### src/rtl/el2_dec_dbg_cmd_ctl.sv
// Debug abstract-command sequencer: accepts one GPR/CSR command, waits for
// a halted core with an empty pipe, hands the command to the IB control for
// injection, then collects write-back completion into a single response.
//
// Ports:
//   clk, rst                 clock, asynchronous active-high reset
//   dbg_cmd_req_*            command request from the debug module
//   dec_tlu_dbg_halted       core is in debug halt
//   dec_pipe_empty           nothing in flight from D to WB
//   dec_debug_accept         injected instruction taken at decode
//   dbg_wb_done/fail/rddata  injected instruction completion at write-back
//   dbg_cmd_*                registered command toward the IB control
//   dec_dbg_ifu_hold         keeps IFU instructions out of decode
//   dbg_cmd_busy             sequencer is not idle
//   dbg_resp_*               response handshake back to the debug module
module el2_dec_dbg_cmd_ctl #(
    parameter int unsigned TIMEOUT = 255
) (
    input  logic        clk,
    input  logic        rst,
    input  logic        dbg_cmd_req_valid,
    output logic        dbg_cmd_req_ready,
    input  logic        dbg_cmd_req_write,
    input  logic [1:0]  dbg_cmd_req_type,
    input  logic [31:0] dbg_cmd_req_addr,
    input  logic [31:0] dbg_cmd_req_wdata,
    input  logic        dec_tlu_dbg_halted,
    input  logic        dec_pipe_empty,
    input  logic        dec_debug_accept,
    input  logic        dbg_wb_done,
    input  logic        dbg_wb_fail,
    input  logic [31:0] dbg_wb_rddata,
    output logic        dbg_cmd_valid,
    output logic        dbg_cmd_write,
    output logic [1:0]  dbg_cmd_type,
    output logic [31:0] dbg_cmd_addr,
    output logic [31:0] dbg_cmd_wrdata,
    output logic        dec_dbg_ifu_hold,
    output logic        dbg_cmd_busy,
    output logic        dbg_resp_valid,
    input  logic        dbg_resp_ready,
    output logic        dbg_resp_fail,
    output logic [1:0]  dbg_resp_code,
    output logic [31:0] dbg_resp_rddata
);

    localparam int unsigned CW = $clog2(TIMEOUT + 1);
    localparam logic [CW-1:0] TMO = CW'(TIMEOUT);

    localparam logic [1:0] RC_OK    = 2'd0;
    localparam logic [1:0] RC_UNSUP = 2'd1;
    localparam logic [1:0] RC_NHALT = 2'd2;
    localparam logic [1:0] RC_TMO   = 2'd3;

    typedef enum logic [2:0] {
        IDLE,
        WAIT_EMPTY,
        ISSUE,
        WAIT_DONE,
        RESP
    } state_e;

    state_e        state_q;
    logic [CW-1:0] cnt_q;
    logic [CW-1:0] cnt_d;
    logic          tmo_hit;

    logic          req_ready_q;
    logic          cmd_valid_q;
    logic          cmd_write_q;
    logic [1:0]    cmd_type_q;
    logic [31:0]   cmd_addr_q;
    logic [31:0]   cmd_wrdata_q;
    logic          hold_q;
    logic          resp_valid_q;
    logic          resp_fail_q;
    logic [1:0]    resp_code_q;
    logic [31:0]   resp_rddata_q;

    // Timeout fires on the edge where the running count would reach TIMEOUT,
    // so the response appears exactly TIMEOUT cycles after accept.
    assign cnt_d   = cnt_q + CW'(1);
    assign tmo_hit = (cnt_d == TMO);

    always_ff @(posedge clk or posedge rst) begin
        if (rst) begin
            state_q       <= IDLE;
            cnt_q         <= '0;
            req_ready_q   <= 1'b0;
            cmd_valid_q   <= 1'b0;
            cmd_write_q   <= 1'b0;
            cmd_type_q    <= 2'd0;
            cmd_addr_q    <= 32'd0;
            cmd_wrdata_q  <= 32'd0;
            hold_q        <= 1'b0;
            resp_valid_q  <= 1'b0;
            resp_fail_q   <= 1'b0;
            resp_code_q   <= RC_OK;
            resp_rddata_q <= 32'd0;
        end else begin
            unique case (state_q)
                IDLE: begin
                    // Ready comes up one cycle after reset or response.
                    req_ready_q <= 1'b1;
                    if (req_ready_q && dbg_cmd_req_valid) begin
                        req_ready_q  <= 1'b0;
                        cnt_q        <= '0;
                        cmd_write_q  <= dbg_cmd_req_write;
                        cmd_type_q   <= dbg_cmd_req_type;
                        cmd_addr_q   <= dbg_cmd_req_addr;
                        cmd_wrdata_q <= dbg_cmd_req_wdata;
                        if (dbg_cmd_req_type[1]) begin
                            // Memory and reserved types are rejected here.
                            state_q       <= RESP;
                            resp_valid_q  <= 1'b1;
                            resp_fail_q   <= 1'b1;
                            resp_code_q   <= RC_UNSUP;
                            resp_rddata_q <= 32'd0;
                        end else begin
                            state_q <= WAIT_EMPTY;
                            hold_q  <= 1'b1;
                        end
                    end
                end
                WAIT_EMPTY: begin
                    cnt_q <= cnt_d;
                    if (!dec_tlu_dbg_halted || tmo_hit) begin
                        state_q       <= RESP;
                        hold_q        <= 1'b0;
                        resp_valid_q  <= 1'b1;
                        resp_fail_q   <= 1'b1;
                        resp_code_q   <= dec_tlu_dbg_halted ? RC_TMO : RC_NHALT;
                        resp_rddata_q <= 32'd0;
                    end else if (dec_pipe_empty) begin
                        state_q     <= ISSUE;
                        cmd_valid_q <= 1'b1;
                    end
                end
                ISSUE: begin
                    cnt_q <= cnt_d;
                    if (tmo_hit) begin
                        state_q       <= RESP;
                        cmd_valid_q   <= 1'b0;
                        hold_q        <= 1'b0;
                        resp_valid_q  <= 1'b1;
                        resp_fail_q   <= 1'b1;
                        resp_code_q   <= RC_TMO;
                        resp_rddata_q <= 32'd0;
                    end else if (dec_debug_accept) begin
                        state_q     <= WAIT_DONE;
                        cmd_valid_q <= 1'b0;
                    end
                end
                WAIT_DONE: begin
                    cnt_q <= cnt_d;
                    // Completion takes priority over a coincident timeout.
                    if (dbg_wb_done) begin
                        state_q       <= RESP;
                        hold_q        <= 1'b0;
                        resp_valid_q  <= 1'b1;
                        resp_fail_q   <= dbg_wb_fail;
                        resp_code_q   <= dbg_wb_fail ? RC_NHALT : RC_OK;
                        resp_rddata_q <= (dbg_wb_fail || cmd_write_q) ?
                                         32'd0 : dbg_wb_rddata;
                    end else if (tmo_hit) begin
                        state_q       <= RESP;
                        hold_q        <= 1'b0;
                        resp_valid_q  <= 1'b1;
                        resp_fail_q   <= 1'b1;
                        resp_code_q   <= RC_TMO;
                        resp_rddata_q <= 32'd0;
                    end
                end
                RESP: begin
                    if (dbg_resp_ready) begin
                        state_q       <= IDLE;
                        req_ready_q   <= 1'b1;
                        resp_valid_q  <= 1'b0;
                        resp_fail_q   <= 1'b0;
                        resp_code_q   <= RC_OK;
                        resp_rddata_q <= 32'd0;
                    end
                end
                default: begin
                    state_q <= IDLE;
                end
            endcase
        end
    end

    assign dbg_cmd_req_ready = req_ready_q;
    assign dbg_cmd_valid     = cmd_valid_q;
    assign dbg_cmd_write     = cmd_write_q;
    assign dbg_cmd_type      = cmd_type_q;
    assign dbg_cmd_addr      = cmd_addr_q;
    assign dbg_cmd_wrdata    = cmd_wrdata_q;
    assign dec_dbg_ifu_hold  = hold_q;
    assign dbg_cmd_busy      = (state_q != IDLE);
    assign dbg_resp_valid    = resp_valid_q;
    assign dbg_resp_fail     = resp_fail_q;
    assign dbg_resp_code     = resp_code_q;
    assign dbg_resp_rddata   = resp_rddata_q;

endmodule

### config.mk
export PLATFORM = asap7
export DESIGN_NAME = el2_dec_dbg_cmd_ctl
export DESIGN_NICKNAME = d
export VERILOG_FILES = /design/src/rtl/el2_dec_dbg_cmd_ctl.sv
export SDC_FILE = /design/constraint.sdc
export NUM_CORES = 1
export LEC_CHECK = 0
export ABC_AREA = 1
export BUFFER_PORTS_ARGS = -buffer_cell BUFx4_ASAP7_75t_R
export CORE_AREA = 1 1 13.9 14.1
export CORNER = BC
export CTS_BUF_LIST = BUFx8_ASAP7_75t_R
export CTS_CLUSTER_DIAMETER = 30
export DETAILED_ROUTE_END_ITERATION = 10
export DIE_AREA = 0 0 14.9 15.1
export GPL_ROUTABILITY_DRIVEN = 0
export PLACE_DENSITY_LB_ADDON = 0.12
export SYNTH_ARGS = -nofsm -noshare
export SYNTH_HDL_FRONTEND = slang
export SYNTH_SLANG_ARGS = --single-unit
### constraint.sdc
# times in ps, capacitances in fF
create_clock -name clk -period 270 [get_ports clk]
set_input_delay 27 -clock clk [delete_from_list [all_inputs] [get_ports clk]]
set_output_delay 27 -clock clk [all_outputs]
set_load 2 [all_outputs]
### asap7_excerpts/config.mk
# From asap7/config.mk (excerpt)
# The design's config.mk overrides what is set with ?=.
export DONT_USE_CELLS          = *x1p*_ASAP7* *xp*_ASAP7*
export DONT_USE_CELLS          += SDF* ICG*
export MIN_ROUTING_LAYER       ?= M2
export MIN_CLK_ROUTING_LAYER   ?= M4
export MAX_ROUTING_LAYER       ?= M7
### asap7_excerpts/tech.lef
# From asap7/lef/asap7_tech_1x_201209.lef (excerpt)
LAYER M1
  TYPE ROUTING ;
  DIRECTION VERTICAL ;
  PITCH 0.036 ;
  WIDTH 0.018 ;
END M1
LAYER M2
  TYPE ROUTING ;
  DIRECTION HORIZONTAL ;
  WIDTH 0.018 ;
  PITCH 0.045 0.036 ;
END M2
LAYER M3
  TYPE ROUTING ;
  DIRECTION VERTICAL ;
  PITCH 0.036 ;
  WIDTH 0.018 ;
END M3
LAYER M4
  TYPE ROUTING ;
  DIRECTION HORIZONTAL ;
  PITCH 0.048 ;
  WIDTH 0.024 ;
END M4
LAYER M5
  TYPE ROUTING ;
  DIRECTION VERTICAL ;
  PITCH 0.048 ;
  WIDTH 0.024 ;
END M5
LAYER M6
  TYPE ROUTING ;
  DIRECTION HORIZONTAL ;
  PITCH 0.064 ;
  WIDTH 0.032 ;
END M6
LAYER M7
  TYPE ROUTING ;
  DIRECTION VERTICAL ;
  PITCH 0.064 ;
  WIDTH 0.032 ;
  TYPE ROUTING ;
  DIRECTION VERTICAL ;
END M7
# From asap7/lef/asap7sc7p5t_28_R_1x_220121a.lef (excerpt)
SITE asap7sc7p5t
  CLASS CORE ;
  SIZE 0.054 BY 0.270 ;
END asap7sc7p5t
### asap7_excerpts/setRC.tcl
# From asap7/setRC.tcl (excerpt)
# kohm/um and fF/um, for estimates until the routed wires are extracted.
set_layer_rc -layer M2 -resistance 4.62311E-02 -capacitance 1.84542E-01
set_layer_rc -layer M3 -resistance 3.63251E-02 -capacitance 1.53955E-01
set_layer_rc -layer M4 -resistance 2.03083E-02 -capacitance 1.89434E-01
set_layer_rc -layer M5 -resistance 1.93005E-02 -capacitance 1.71593E-01
set_layer_rc -layer M6 -resistance 1.18619E-02 -capacitance 1.76146E-01
set_layer_rc -layer M7 -resistance 1.25311E-02 -capacitance 1.47030E-01
set_wire_rc -signal -resistance 3.23151E-02 -capacitance 1.73323E-01
set_wire_rc -clock -resistance 5.13971E-02 -capacitance 1.44549E-01
### asap7_excerpts/cells.lib
/* Parts of the Liberty data used for synthesis and timing (excerpt, values as in the source). It
   holds, for a selection of cell families, the type with the most instances after synthesis of the
   first run. It also covers part of the worst setup path after layout of the first run. Some of
   that path's arcs have their delay table, in full. Where several tables fit an arc's edges, the
   slowest sets its delay; tables that set no delay on this path are left out. All files have the
   units and conditions of the first. Other cells, attributes and tables are omitted. */
/* asap7/lib/NLDM/asap7sc7p5t_INVBUF_RVT_FF_nldm_220122.lib.gz */
library (asap7sc7p5t_INVBUF_RVT_FF_nldm_211120) {
  delay_model : table_lookup;
  capacitive_load_unit (1,ff);
  leakage_power_unit : "1pW";
  time_unit : "1ps";
  voltage_unit : "1V";
  nom_temperature : 0;
  nom_voltage : 0.77;
  operating_conditions (PVT_0P77V_0C) {
    process : 1;
    temperature : 0;
    voltage : 0.77;
  }
  lu_table_template (delay_template_7x7_x1) {
    variable_1 : input_net_transition;
    variable_2 : total_output_net_capacitance;
  }
  cell (BUFx3_ASAP7_75t_R) {
    area : 0.08748;
    pin (Y) {
      direction : output;
      function : "A";
      max_capacitance : 92.16;
      timing () {
        related_pin : "A";
        timing_sense : positive_unate;
        timing_type : combinational;
        cell_fall (delay_template_7x7_x1) {
          index_1 ("5, 10, 20, 40, 80, 160, 320");
          index_2 ("1.44, 2.88, 5.76, 11.52, 23.04, 46.08, 92.16");
          values ( \
            "12.1753, 13.7857, 16.5021, 21.2998, 30.376, 48.2728, 83.9723", \
            "13.7892, 15.4008, 18.1104, 22.91, 31.9999, 49.9048, 85.5989", \
            "16.8735, 18.4813, 21.196, 26.0084, 35.091, 52.977, 88.6855", \
            "21.4569, 23.1935, 26.0286, 30.9357, 40.0614, 57.9568, 93.6266", \
            "27.9178, 29.7985, 32.795, 37.8172, 47.0131, 64.9496, 100.498", \
            "36.7644, 38.8452, 42.1467, 47.4446, 56.6964, 74.5096, 110.114", \
            "49.6091, 51.953, 55.6697, 61.3955, 71.0156, 88.8578, 124.479" \
          );
        }
      }
    }
    pin (A) {
      direction : input;
      capacitance : 0.693513;
      rise_capacitance : 0.693366;
      fall_capacitance : 0.693513;
    }
  }
  cell (INVx1_ASAP7_75t_R) {
    area : 0.04374;
    leakage_power () {
      value : 32.6162;
    }
    pin (Y) {
      direction : output;
      function : "!A";
      max_capacitance : 46.08;
    }
    pin (A) {
      direction : input;
      capacitance : 0.683716;
      rise_capacitance : 0.683678;
      fall_capacitance : 0.683716;
    }
  }
}
/* asap7/lib/NLDM/asap7sc7p5t_OA_RVT_FF_nldm_211120.lib.gz */
library (asap7sc7p5t_OA_RVT_FF_nldm_211120) {
  lu_table_template (delay_template_7x7_x1) {
    variable_1 : input_net_transition;
    variable_2 : total_output_net_capacitance;
  }
  cell (OAI22x1_ASAP7_75t_R) {
    area : 0.1458;
    pin (Y) {
      direction : output;
      function : "(!A1 * !A2) + (!B1 * !B2)";
      max_capacitance : 46.08;
      timing () {
        related_pin : "A1";
        timing_sense : negative_unate;
        timing_type : combinational;
        when : "(!A2 * B1 * !B2)";
        cell_rise (delay_template_7x7_x1) {
          index_1 ("5, 10, 20, 40, 80, 160, 320");
          index_2 ("0.72, 1.44, 2.88, 5.76, 11.52, 23.04, 46.08");
          values ( \
            "7.41469, 9.39593, 13.2164, 20.7098, 35.4084, 64.5616, 122.795", \
            "8.50967, 10.4851, 14.3524, 21.9021, 36.5927, 65.7775, 124.011", \
            "10.1124, 12.4475, 16.6244, 24.218, 39.0164, 68.1507, 126.352", \
            "12.5621, 15.3655, 20.2324, 28.7471, 43.6214, 72.9697, 131.202", \
            "16.2439, 19.7248, 25.7067, 35.835, 52.674, 82.6625, 140.895", \
            "21.7849, 26.2751, 33.7537, 46.2743, 66.1639, 100.655, 160.249", \
            "30.0493, 35.7929, 45.3805, 61.2056, 86.6327, 128.024, 197" \
          );
        }
      }
    }
    pin (A1) {
      direction : input;
      capacitance : 1.19764;
      rise_capacitance : 1.18129;
      fall_capacitance : 1.19764;
    }
    pin (A2) {
      direction : input;
      capacitance : 1.33519;
      rise_capacitance : 1.33519;
      fall_capacitance : 1.33423;
    }
    pin (B1) {
      direction : input;
      capacitance : 1.10439;
      rise_capacitance : 1.10301;
      fall_capacitance : 1.10439;
    }
    pin (B2) {
      direction : input;
      capacitance : 1.24926;
      rise_capacitance : 1.24926;
      fall_capacitance : 1.23281;
    }
  }
}
/* asap7/lib/NLDM/asap7sc7p5t_SIMPLE_RVT_FF_nldm_211120.lib.gz */
library (asap7sc7p5t_SIMPLE_RVT_FF_nldm_250407) {
  lu_table_template (delay_template_7x7) {
    variable_1 : input_net_transition;
    variable_2 : total_output_net_capacitance;
  }
  cell (NOR2x1_ASAP7_75t_R) {
    area : 0.08748;
    cell_leakage_power : 45.8729;
    leakage_power () {
      value : 45.8729;
    }
    pin (Y) {
      direction : output;
      function : "(!A * !B)";
      max_capacitance : 46.08;
    }
    pin (A) {
      direction : input;
      capacitance : 1.08944;
      rise_capacitance : 1.05275;
      fall_capacitance : 1.08944;
    }
    pin (B) {
      direction : input;
      capacitance : 1.10419;
      rise_capacitance : 1.10419;
      fall_capacitance : 1.10223;
    }
  }
  cell (NOR3x1_ASAP7_75t_R) {
    area : 0.16038;
    pin (Y) {
      direction : output;
      function : "(!A * !B * !C)";
      max_capacitance : 46.08;
      timing () {
        related_pin : "A";
        timing_sense : negative_unate;
        timing_type : combinational;
        cell_fall (delay_template_7x7) {
          index_1 ("5, 10, 20, 40, 80, 160, 320");
          index_2 ("0.72, 1.44, 2.88, 5.76, 11.52, 23.04, 46.08");
          values ( \
            "6.64539, 8.54189, 12.102, 18.9359, 32.3683, 59.0519, 112.396", \
            "8.08031, 9.97993, 13.5747, 20.4699, 33.9674, 60.7125, 114.046", \
            "9.96783, 12.4951, 16.6124, 23.555, 37.1067, 63.9115, 117.284", \
            "12.5634, 15.8204, 21.1635, 29.624, 43.4832, 70.3211, 123.754", \
            "16.1523, 20.3551, 27.2455, 38.3558, 55.5617, 83.2563, 136.694", \
            "21.3003, 26.7882, 35.8164, 50.3136, 72.8311, 107.379, 162.692", \
            "28.6652, 35.8635, 47.7499, 66.5105, 96.0419, 141.553, 210.982" \
          );
        }
      }
    }
    pin (A) {
      direction : input;
      capacitance : 1.43523;
      rise_capacitance : 1.43523;
      fall_capacitance : 1.43052;
    }
    pin (B) {
      direction : input;
      capacitance : 1.39649;
      rise_capacitance : 1.34722;
      fall_capacitance : 1.39649;
    }
    pin (C) {
      direction : input;
      capacitance : 1.3572;
      rise_capacitance : 1.30257;
      fall_capacitance : 1.3572;
    }
  }
}
/* asap7/lib/NLDM/asap7sc7p5t_SEQ_RVT_FF_nldm_220123.lib */
library (asap7sc7p5t_SEQ_RVT_FF_nldm_220123) {
  cell (DFFASRHQNx1_ASAP7_75t_R) {
    area : 0.37908;
    leakage_power () {
      value : 190.671;
    }
    pin (QN) {
      direction : output;
      function : "IQN";
      max_capacitance : 46.08;
    }
    pin (CLK) {
      direction : input;
      capacitance : 0.503152;
      rise_capacitance : 0.503152;
      fall_capacitance : 0.502958;
    }
    pin (D) {
      direction : input;
      capacitance : 0.623429;
      rise_capacitance : 0.623429;
      fall_capacitance : 0.620511;
    }
    pin (RESETN) {
      direction : input;
      capacitance : 0.802909;
      rise_capacitance : 0.802909;
      fall_capacitance : 0.800303;
    }
    pin (SETN) {
      direction : input;
      capacitance : 1.16446;
      rise_capacitance : 1.16211;
      fall_capacitance : 1.16446;
    }
    ff (IQN,IQNN) {
      clear : "!SETN";
      clocked_on : "CLK";
      next_state : "!D";
      preset : "!RESETN";
    }
  }
}
# == Use of the excerpt's cells after synthesis of the first run ==
# synth_cells_by_type
cell,count,area_um2
INVx1,170,7.436
DFFASRHQNx1,117,44.352
NOR2x1,82,7.173
OAI22x1,33,4.811
NOR3x1,4,0.642
BUFx3,1,0.087
types not in the excerpt (21),181,17.277
total,588,81.779

# == Worst setup path after layout of the first run, arc by arc ==
# With extracted wires. A load is pins plus wire; the timer also models wire resistance, so a delay can differ from the table's value at that load.
# layout_launch
path_type,reg2reg
launch_clk_at_ps,45.9
# layout_path_arcs
cell,arc,edges,wire_delay_in_ps,in_slew_ps,fanout,output_load_fF,cell_delay_ps,out_arrival_ps
DFFASRHQNx1,CLK to QN,rise to rise,0.0,11.2,4,5.16,55.7,101.6
NOR2x1,A to Y,rise to fall,0.1,41.7,3,2.64,21.2,122.9
NAND2x1,A to Y,fall to rise,0.3,24.7,3,3.95,23.0,146.2
NOR3x1,A to Y,rise to fall,0.3,31.3,1,1.27,13.6,160.0
OAI21x1,A2 to Y,fall to rise,0.1,18.5,3,3.56,18.0,178.2
OAI21x1,A2 to Y,rise to fall,0.2,27.3,2,2.75,13.9,192.4
NAND2x1,B to Y,fall to rise,0.3,19.2,2,3.62,18.8,211.5
NOR2x2,A to Y,rise to fall,0.4,27.6,7,8.80,22.0,234.0
BUFx3,A to Y,fall to fall,1.3,31.2,12,16.08,31.4,266.6
OAI22x1,A1 to Y,fall to rise,1.8,32.6,1,0.85,12.1,280.5
# layout_capture
arrival_time_ps,280.6
t_required_ps,300.6
path_slack_ps,20.0

==> impl_metrics.csv, run 1 <==
group,metric,value,unit
die,fp-row-count,48,
place,place.port_buffers,214,
drt,drt-wirelength-per-cell,1.66,um
yosys,yosys_warnings,1,
yosys,synth_largest_area_cell,"DFFASRHQNx1",
critical_path,cp-end-kind,"flop",
grt,grt_first_pass_wirelength,3.10,mm
timing,timing_max_transition_violations_final,0,
final_layout,antenna-diode-count,0,
power_and_ir_drop,ir_worst_vdd,0.00784,V
timing,final_number_of_hold_violating_endpoints,0,
yosys,synth_area,81.8,um^2
final_layout,design.final.nets,1134,
min_path,hp-class,"in -> async",
grt,grt_start_max_net_pins,107,
cts,cts_sinks,117,
final_layout,flow.area_growth_from_synthesis,49.7,%
cts,numCtsBuffers,17,
flow_run,max-cap-violations,0,
place,dp_hpwl,1.44,mm
timing,rsz_0062_raised_after_global_routing,"no",
drt,route.detailed.vias_per_inst,5.75,
final_layout,layout.cells.most_common_list,"BUFx4 (214), INVx1 (170), DFFASRHQNx1 (117), TIEHIx1 (117), BUFx2 (100)",
die,die_area,225,um^2
yosys,synth.avg_cell_area,0.139,um^2
timing,maxClockFrequency,4000,MHz
critical_path,worst_setup_path_start_kind,"flop",
final_layout,post_route_cells_drive_above_1_share,36.7,%
yosys,ys_top_cells_by_area,"DFFASRHQNx1 (54%), INVx1 (9.1%), NOR2x1 (8.8%)",
drt,detailedRoute.firstPassIterationCount,4,
cts,post_cts_setup_repair_buffer_count,0,
yosys,syn_inst,588,
yosys,ys_seq_elements,117,
grt,globalRouteTotalUtil,10.6,%
critical_path,required,301,ps
power_and_ir_drop,p_per_area,28700,mW/mm^2
drt,dr_total_vias,6525,
timing,setup_violations,0,
cts,clock_tree.htree_level_count,4,
cts,insertion_delay,46,ps
yosys,synth_top_cell_area_share,54.2,%
power_and_ir_drop,total_power,3510,uW
run_status,result_of_the_run,"finished, final reports clean",
grt,grt.overflow.total,0,
critical_path,worstPathMaxFanout,12,
yosys,synth_flop_cell,"DFFASRHQNx1",
critical_path,critPathKind,"reg -> reg",
final_layout,finish.cell_count_without_fillers,1135,
die,fp.dieH,15.1,um
timing,final_period_minus_worst_setup_slack,250,ps
drt,remaining_drc_errors,0,
die,initial_utilization,49.1,%
drt,drtAntennaViolNets,0,
cts,register_clock_pin_slew_on_the_reported_worst_setup_and_hold_paths,11,ps
die,design.core.area,167,um^2
drt,detail_route.wirelength,1.89,mm
timing,timing.slew.headroom,23.6,%
yosys,netlist-cell-type-count,27,
place,numPlacedInstances,1003,
yosys,asyncSetResetFlopFracSynth,100,%
power_and_ir_drop,static-leakage-power,0.0588,uW
cts,clock-root-buffer,"BUFx8",
timing,finalClockSkew,2.82,ps
timing,final.period_utilization,92.6,%
timing,setup_tns,0,ps
final_layout,fillCellCount,815,
timing,worst-slew-pin-transition,244,ps
final_layout,final_common_cell,"BUFx4",
critical_path,critPathArrivalTime,281,ps
die,count_of_boundary_i_o_pins,215,
final_layout,final_core_util,73.5,%
cts,clock_path_buffers,2,
cts,tritoncts,"built",
grt,first_global_vias,6512,
drt,detailedRoute.firstIterationViolations,221,
yosys,synth_seq_area_share,54.2,%
die,die_w,14.9,um
==> where the power goes <==
part | switching [uW] | total [uW] | internal, uW
Clock | 274 | 613 | 340
Sequential | 197 | 1130 | 934
Combinational | 873 | 1760 | 890
Total | 1340 | 3510 | 2160
==> worst paths after layout <==
| kind | startpoint | end | slack (ps) | cells after the start |
|---|---|---|---|---|
| setup reg to reg | cnt_q[4]$_DFFE_PP0P_ | dbg_resp_rddata[25]$_DFFE_PP0P_ | 20 | 9 |
| setup / recovery | cnt_q[4]$_DFFE_PP0P_ | dbg_resp_rddata[25]$_DFFE_PP0P_ | 20 | 9 |
| max in group asynchronous | rst | state_q[2]$_DFFE_PP0P_ | 151 | 4 |
| hold reg to reg | dbg_resp_rddata[18]$_DFFE_PP0P_ | dbg_resp_rddata[18]$_DFFE_PP0P_ | 38 | 1 |
| min in group clk | dbg_cmd_req_wdata[21] | dbg_cmd_wrdata[21]$_DFFE_PP0P_ | 9 | 3 |
| hold / removal | rst | dbg_cmd_addr[12]$_DFFE_PP0P_ | 4 | 3 |
==> area by class of cell <==
class	count	area [um^2]	area share [%]
clock buffer	19	3.32	2.72
clock inverter	13	0.991	0.810
inverter	173	7.64	6.24
multi-input combinational	274	27.7	22.6
sequential	117	44.4	36.2
tap	96	2.80	2.29
tie	117	5.12	4.18
timing repair buffer	326	30.5	24.9
==> worst max-delay path: stages, from the launching register on <==
cell         delay [ps]
DFFASRHQNx1          56
NOR2x1               21
NAND2x1              23
NOR3x1               14
OAI21x1              18
OAI21x1              14
NAND2x1              19
NOR2x2               22
BUFx3                31
OAI22x1              12
==> sequential cells by signal, summed over array words and instances (netlist names), 2 cells and up <==
name / cells
dbg_cmd_type: 2
state_q: 3
cnt_q: 8
dbg_cmd_wrdata: 32
dbg_resp_code: 2
dbg_cmd_addr: 32
dbg_resp_rddata: 32
==> per-stage QoR <==
| step | hold WS [ps] | setup WS, ps | instance area, um^2 |
|---|---|---|---|
| floorplan | 28.0 | 26.3 | 86.9 |
| global placement | 37.4 | 31.4 | 111 |
| detailed placement | 37.7 | 26.0 | 111 |
| CTS | 0.162 | 23.5 | 122 |
| global route | 1.96 | 12.9 | 122 |
| finish | 3.82 | 20.0 | 122 |
==> layer usage <==
metal / wire (um) / up-vias / GRT usage (%) / share of wire (%)
M7: 0 / - / 0 / 0
M6: 0 / 0 / 0 / 0
M5: 97 / 0 / 3.97 / 5.1
M4: 224 / 114 / 4.35 / 12
M3: 891 / 483 / 20.4 / 47
M2: 675 / 3389 / 23.4 / 36
M1: - / 2539 / - / -
==> synth_stat cells, types with 2 or more instances <==
master and number:
OAI21x1 12, NOR2x2 4, NOR3x1 4, BUFx6f 5
BUFx2 17, NAND2x1 20, OAI22x1 33, OA21x2 3
NAND2x2 3, AND2x2 5, AO32x1 6, AO21x1 79
AND3x1 9, DFFASRHQNx1 117, INVx2 2, AOI21x1 8
NOR2x1 82, INVx1 170
==> repair_timing <==
action | 4_1_cts | 5_1_grt
hold buffers | 99 | 1
hold endpoints to repair | 109 | 1
resized for setup | 0 | 0
==> cells by family (layout without fill, tap and decap cells) <==
kind of cell | count (synthesis) | in the layout | synth area share, %
XOR/XNOR | 2 | 2 | 0.392
AO/OA/AOI/OAI | 142 | 142 | 18.6
other | 1 | 117 | 0.0535
flip-flops | 117 | 117 | 54.2
AND/OR/NAND/NOR | 130 | 130 | 14.9
buffers and inverters | 196 | 531 | 11.8
No activity file was read; power rests on OpenSTA's default activity.
==> run 2, diff against run 1 <==
- PLACE_DENSITY: unset -> 0.79
- PLACE_DENSITY_LB_ADDON: 0.12 -> unset
==> run 2 against run 1 <==
Compared with the run above:
- power is 0.40% higher
- global-route usage is 0.11 points higher
- critical path depth stayed put
- fmax is 2.0% lower
- largest cell class unchanged
- via count is 0.77% higher
- worst setup slack worse by 5.1 ps
- highest routed layer unchanged
==> impl_metrics.csv, run 2 (synthesis gave the netlist of run 1 again) <==
group,metric,value,unit
run_status,result_of_the_run,"finished, final reports clean",
cts,cts_sinks,117,
critical_path,critPathArrivalTime,285,ps
power_and_ir_drop,internal_power,2170,uW
timing,finalClockSkew,2.26,ps
power_and_ir_drop,seq_power_share,32.2,%
critical_path,critPathKind,"reg -> reg",
flow_run,max-cap-violations,0,
critical_path,critPathLaunch,"cnt_q[0]$_DFFE_PP0P_",
power_and_ir_drop,ir_worst_vdd,0.00761,V
critical_path,worstPathMaxFanout,21,
drt,detailedRoute.firstPassIterationCount,4,
timing,final_number_of_hold_violating_endpoints,0,
final_layout,final_common_cell,"BUFx4",
cts,insertion_delay,46,ps
die,die_area,225,um^2
die,fp.dieH,15.1,um
timing,setup_tns,0,ps
power_and_ir_drop,static-leakage-power,0.0586,uW
grt,globalRouteTotalUtil,10.7,%
cts,clock_path_buffers,2,
critical_path,timing.reg2reg.setup_slack,15,ps
drt,routed_wire_length_on_m4,240,um
die,design.core.area,167,um^2
drt,route.detailed.vias_per_inst,5.81,
drt,detail_route.wirelength,1.90,mm
cts,numCtsBuffers,17,
drt,drt-wirelength-per-cell,1.68,um
timing,rsz_0062_raised_after_global_routing,"no",
timing,final_period_minus_worst_setup_slack,255,ps
power_and_ir_drop,clkPwrFrac,17.8,%
critical_path,regToRegStartpoint,"cnt_q[0]$_DFFE_PP0P_",
cts,post_cts_setup_repair_buffer_count,0,
critical_path,rr_worst_depth,9,
timing,maxClockFrequency,3920,MHz
grt,grt.overflow.total,0,
drt,detailedRoute.firstIterationViolations,143,
cts,tritoncts,"built",
grt,grt_start_max_net_pins,56,
power_and_ir_drop,comb_power_share,50.0,%
power_and_ir_drop,total_power,3520,uW
final_layout,design.final.nets,1131,
final_layout,flow.area_growth_from_synthesis,49.5,%
timing,setup_violations,0,
place,place.port_buffers,214,
drt,routed_m2_length,688,um
place,numPlacedInstances,1002,
cts,register_clock_pin_slew_on_the_reported_worst_setup_and_hold_paths,11,ps
final_layout,fillCellCount,804,
drt,dr_total_vias,6575,
critical_path,cp-end-kind,"flop",
grt,first_global_vias,6359,
timing,final.period_utilization,94.5,%
power_and_ir_drop,power.switching,1350,uW
critical_path,critical_path.reg2reg.endpoint,"dbg_resp_rddata[18]$_DFFE_PP0P_",
drt,route.m3.wl,874,um
power_and_ir_drop,p_per_area,28800,mW/mm^2
place,dp_hpwl,1.39,mm
die,fp-row-count,48,
final_layout,post_route_cells_drive_above_1_share,36.6,%
critical_path,required,300,ps
timing,timing_max_transition_violations_final,0,
timing,timing.slew.headroom,64.4,%
final_layout,finish.cell_count_without_fillers,1132,
min_path,hp-class,"in -> async",
final_layout,layout.cells.most_common_list,"BUFx4 (214), INVx1 (169), DFFASRHQNx1 (117), TIEHIx1 (117), BUFx2 (98)",
cts,clock-root-buffer,"BUFx8",
grt,grt_first_pass_wirelength,3.10,mm
drt,remaining_drc_errors,0,
die,initial_utilization,49.1,%
power_and_ir_drop,netSwitchingFraction,38.3,%
drt,drtAntennaViolNets,0,
die,count_of_boundary_i_o_pins,215,
timing,worst-slew-pin-transition,114,ps
final_layout,final_core_util,73.4,%
cts,clock_tree.htree_level_count,4,
critical_path,worst_setup_path_start_kind,"flop",
die,die_w,14.9,um
final_layout,antenna-diode-count,0,
-- run 2: final cells by class --
cell class,instances,area [um^2],area share (%)
multi-input cells,274,27.7,22.7
flip-flops and latches,117,44.4,36.3
clock buffers,20,3.50,2.86
tie cells,117,5.12,4.19
well taps,96,2.80,2.29
clock inverters,12,0.948,0.775
inverters,173,7.64,6.25
repair buffers,323,30.2,24.7
-- run 2: worst max-delay path by stage --
stage                                      endpoint  slack, ps  cells after the start
finish              dbg_resp_rddata[18]$_DFFE_PP0P_         15                      9
global placement    dbg_resp_rddata[12]$_DFFE_PP0P_         26                      9
global route        dbg_resp_rddata[18]$_DFFE_PP0P_         10                      9
detailed placement  dbg_resp_rddata[17]$_DFFE_PP0P_         23                      9
floorplan                      cnt_q[0]$_DFFE_PP0P_         26                      1
CTS                  dbg_resp_rddata[9]$_DFFE_PP0P_         22                      9
-- run 2: stage by stage --
step                      setup slack (ps)  cell area (um^2)  hold slack, ps
after global placement                26.0               111            37.4
after floorplan                       26.3              86.9            28.0
after detailed placement              22.7               111            37.7
after CTS                             21.6               122           0.791
final                                 14.9               122           0.406
after global routing                  10.5               122            1.10
-- run 2: what timing repair did --
item	CTS	global route
gates resized for setup	0	0
hold buffers	98	0
hold endpoints to repair	98	0
-- run 2: power groups by stage --
stage / combinational [uW] / sequential [uW] / clock [uW]
floorplan: 1200 / 1120 / 0
global placement: 1710 / 1140 / 0
detailed placement: 1720 / 1140 / 0
CTS: 1760 / 1130 / 634
global route: 1830 / 1150 / 655
finish: 1760 / 1130 / 627
-- run 2: critical path, stage by stage (launching register included) --
cell and delay, ps:
DFFASRHQNx1 59, NOR2x2 20, NAND2x2 16, NOR2x2 11, XOR2x2 33, OAI21x1 12
NAND2x1 18, NOR2x2 20, BUFx6f 24, OAI22x1 14
-- run 2: layer usage --
metal | vias up | part of all wire, % | GRT usage (%)
M1 | 2533 | - | -
M7 | - | 0 | 0
M5 | 0 | 5.0 | 3.78
M2 | 3425 | 36 | 23.5
M3 | 506 | 46 | 20.5
M6 | 0 | 0 | 0
M4 | 111 | 13 | 4.87
==> run 3, diff against run 2 <==
- CORE_AREA: 1 1 13.9 14.1 -> 2 2 14.9 15.1
- DIE_AREA: 0 0 14.9 15.1 -> 0 0 16.9 17.1
==> run 3 against run 2 <==
Compared with the run above:
- global-route usage down 1.7 points
- power down 0.39%
- via count grew 1.5%
- wire length grew 12%
- fmax increased by 5.0%
- final cell count increased by 0.18%
- clock skew grew 0.39 ps
- critical path type unchanged
- critical endpoint is now dbg_resp_rddata[3]$_DFFE_PP0P_
==> impl_metrics.csv, run 3 (synthesis gave the netlist of run 1 again) <==
group,metric,value,unit
critical_path,rr_worst_depth,9,
cts,post_cts_resized,0,
final_layout,post_route_cells_drive_above_1_share,36.7,%
timing,final.period_utilization,90.0,%
place,placedInstanceArea,111,um^2
die,die_w,16.9,um
critical_path,worstPathMaxFanout,9,
cts,clock-root-buffer,"BUFx8",
critical_path,critPathKind,"reg -> reg",
power_and_ir_drop,static-leakage-power,0.0585,uW
flow_run,max-cap-violations,0,
critical_path,critical_path.n_buffers_inverters,1,
timing,setup_violations,0,
die,fp.dieH,17.1,um
critical_path,path_delay_family,"simple AND/OR/NAND/NOR gates",
min_path,min_to,"dbg_resp_valid$_DFFE_PP0P_",
drt,detailedRoute.firstIterationViolations,167,
cts,cts_sinks,117,
final_layout,final_design_area_no_fill,122,um^2
critical_path,timing.reg2reg.setup_slack,27,ps
critical_path,critical-path-max-stage-delay,51,ps
grt,grt_start_max_net_pins,56,
final_layout,design.final.nets,1135,
cts,register_clock_pin_slew_on_the_reported_worst_setup_and_hold_paths,11,ps
timing,final_period_minus_worst_setup_slack,243,ps
timing,maxClockFrequency,4120,MHz
final_layout,fillCellCount,741,
die,count_of_boundary_i_o_pins,215,
drt,remaining_drc_errors,0,
timing,timing_max_transition_violations_final,0,
cts,tritoncts,"built",
die,fp-row-count,47,
critical_path,worst_setup_path_start_kind,"flop",
power_and_ir_drop,ir_worst_vdd,0.00735,V
cts,insertion_delay,46,ps
cts,clock_tree.htree_level_count,4,
critical_path,cp-end-kind,"flop",
grt,grt_first_pass_wirelength,3.34,mm
critical_path,required,300,ps
final_layout,layout.cells.most_common_list,"BUFx4 (214), INVx1 (170), DFFASRHQNx1 (117), TIEHIx1 (117), BUFx2 (98)",
cts,numCtsBuffers,17,
timing,timing.slew.headroom,64.3,%
min_path,hold_path_depth,3,
die,initial_utilization,50.4,%
cts,clock_path_buffers,2,
timing,final_number_of_hold_violating_endpoints,0,
die,die_area,289,um^2
timing,worst-slew-pin-transition,114,ps
critical_path,cp_cell_sequence,"NOR2x1 > NAND2x2 > NOR2x2 > XOR2x2 > OAI21x1 > NAND2x1 > NOR2x2 > BUFx3 > OAI22x1",
final_layout,antenna-diode-count,0,
min_path,hold_path.startpoint,"dbg_resp_ready",
timing,finalClockSkew,2.65,ps
drt,drtAntennaViolNets,0,
final_layout,final_common_cell,"BUFx4",
place,place.port_buffers,214,
critical_path,worst_path_max_delay_cell,"DFFASRHQNx1",
run_status,result_of_the_run,"finished, final reports clean",
timing,rsz_0062_raised_after_global_routing,"no",
drt,dr_total_vias,6673,
drt,drt-wirelength-per-cell,1.87,um
power_and_ir_drop,p_per_area,28700,mW/mm^2
drt,detail_route.wirelength,2.12,mm
final_layout,flow.area_growth_from_synthesis,49.4,%
critical_path,timing.critical_path.mode_cell,"NOR2x2",
grt,first_global_vias,6433,
drt,detailedRoute.firstPassIterationCount,4,
grt,grt.overflow.total,0,
min_path,hp-class,"in -> reg",
place,dp_hpwl,1.69,mm
cts,post_cts_setup_repair_buffer_count,0,
grt,globalRouteTotalUtil,8.95,%
die,design.core.area,162,um^2
critical_path,critical_path.reg2reg.endpoint,"dbg_resp_rddata[3]$_DFFE_PP0P_",
timing,setup_tns,0,ps
critical_path,regToRegStartpoint,"cnt_q[3]$_DFFE_PP0P_",
drt,route.detailed.vias_per_inst,5.88,
critical_path,critPathArrivalTime,273,ps
[run 3: changes by cell type in the layout (fill, tap and decap cells not counted), sizes merged]
cell and delta:
BUF +1, INV +3
[run 3: worst max-delay path by stage]
stage,from,endpoint,cells past startpoint
detailed placement,cnt_q[3]$_DFFE_PP0P_,dbg_resp_rddata[3]$_DFFE_PP0P_,9
global placement,cnt_q[3]$_DFFE_PP0P_,dbg_resp_rddata[21]$_DFFE_PP0P_,9
finish,cnt_q[3]$_DFFE_PP0P_,dbg_resp_rddata[3]$_DFFE_PP0P_,9
CTS,cnt_q[3]$_DFFE_PP0P_,dbg_resp_rddata[3]$_DFFE_PP0P_,9
floorplan,rst,cnt_q[0]$_DFFE_PP0P_,1
global route,cnt_q[2]$_DFFE_PP0P_,dbg_resp_rddata[31]$_DFFE_PP0P_,9
[run 3: repair_timing]
action / in CTS / in global routing
hold endpoints to repair: 98 / 0
setup endpoints to repair: 0 / 0
hold buffers: 98 / 0
[run 3: final cells by class]
cell class	instances	area (um^2)	area share, %
multi-input combinational	274	27.7	22.7
sequential	117	44.4	36.3
clock inverter	15	1.09	0.895
tap	94	2.74	2.24
timing repair buffer	327	30.5	25.0
clock buffer	17	2.97	2.43
inverter	173	7.64	6.25
tie	117	5.12	4.19
[run 3: through the flow]
stage	worst slack (ps)	power, uW	instances	hold slack (ps)	util, %
2_1_floorplan	26.3	2320	704	28.0	-
3_3_place_gp	36.4	2880	1004	37.4	68.3
3_5_place_dp	30.7	2910	1004	37.7	68.3
4_1_cts	28.3	3520	1134	0.584	75.2
5_1_grt	19.6	3630	1134	0.339	75.2
6_report	27.1	3510	1134	2.75	75.2
[run 3: per-layer routing]
| metal | up-vias | routed length [um] | track usage [%] |
|---|---|---|---|
| M1 | 2541 | - | - |
| M2 | 3469 | 726 | 18.1 |
| M3 | 534 | 947 | 16.7 |
| M4 | 129 | 325 | 5.76 |
| M5 | 0 | 125 | 3.85 |
| M6 | 0 | 0 | 0 |
| M7 | - | 0 | 0 |
[run 3: power by group]
group	total [uW]	internal [uW]	switching, uW
Sequential	1130	933	197
Combinational	1800	904	897
Clock	578	309	269
[run 3: worst register-to-register path: stages, from the launching register on]
cell and delay [ps]:
DFFASRHQNx1 51, NOR2x1 19, NAND2x2 15, NOR2x2 11, XOR2x2 32, OAI21x1 13
NAND2x1 19, NOR2x2 26, BUFx3 29, OAI22x1 12
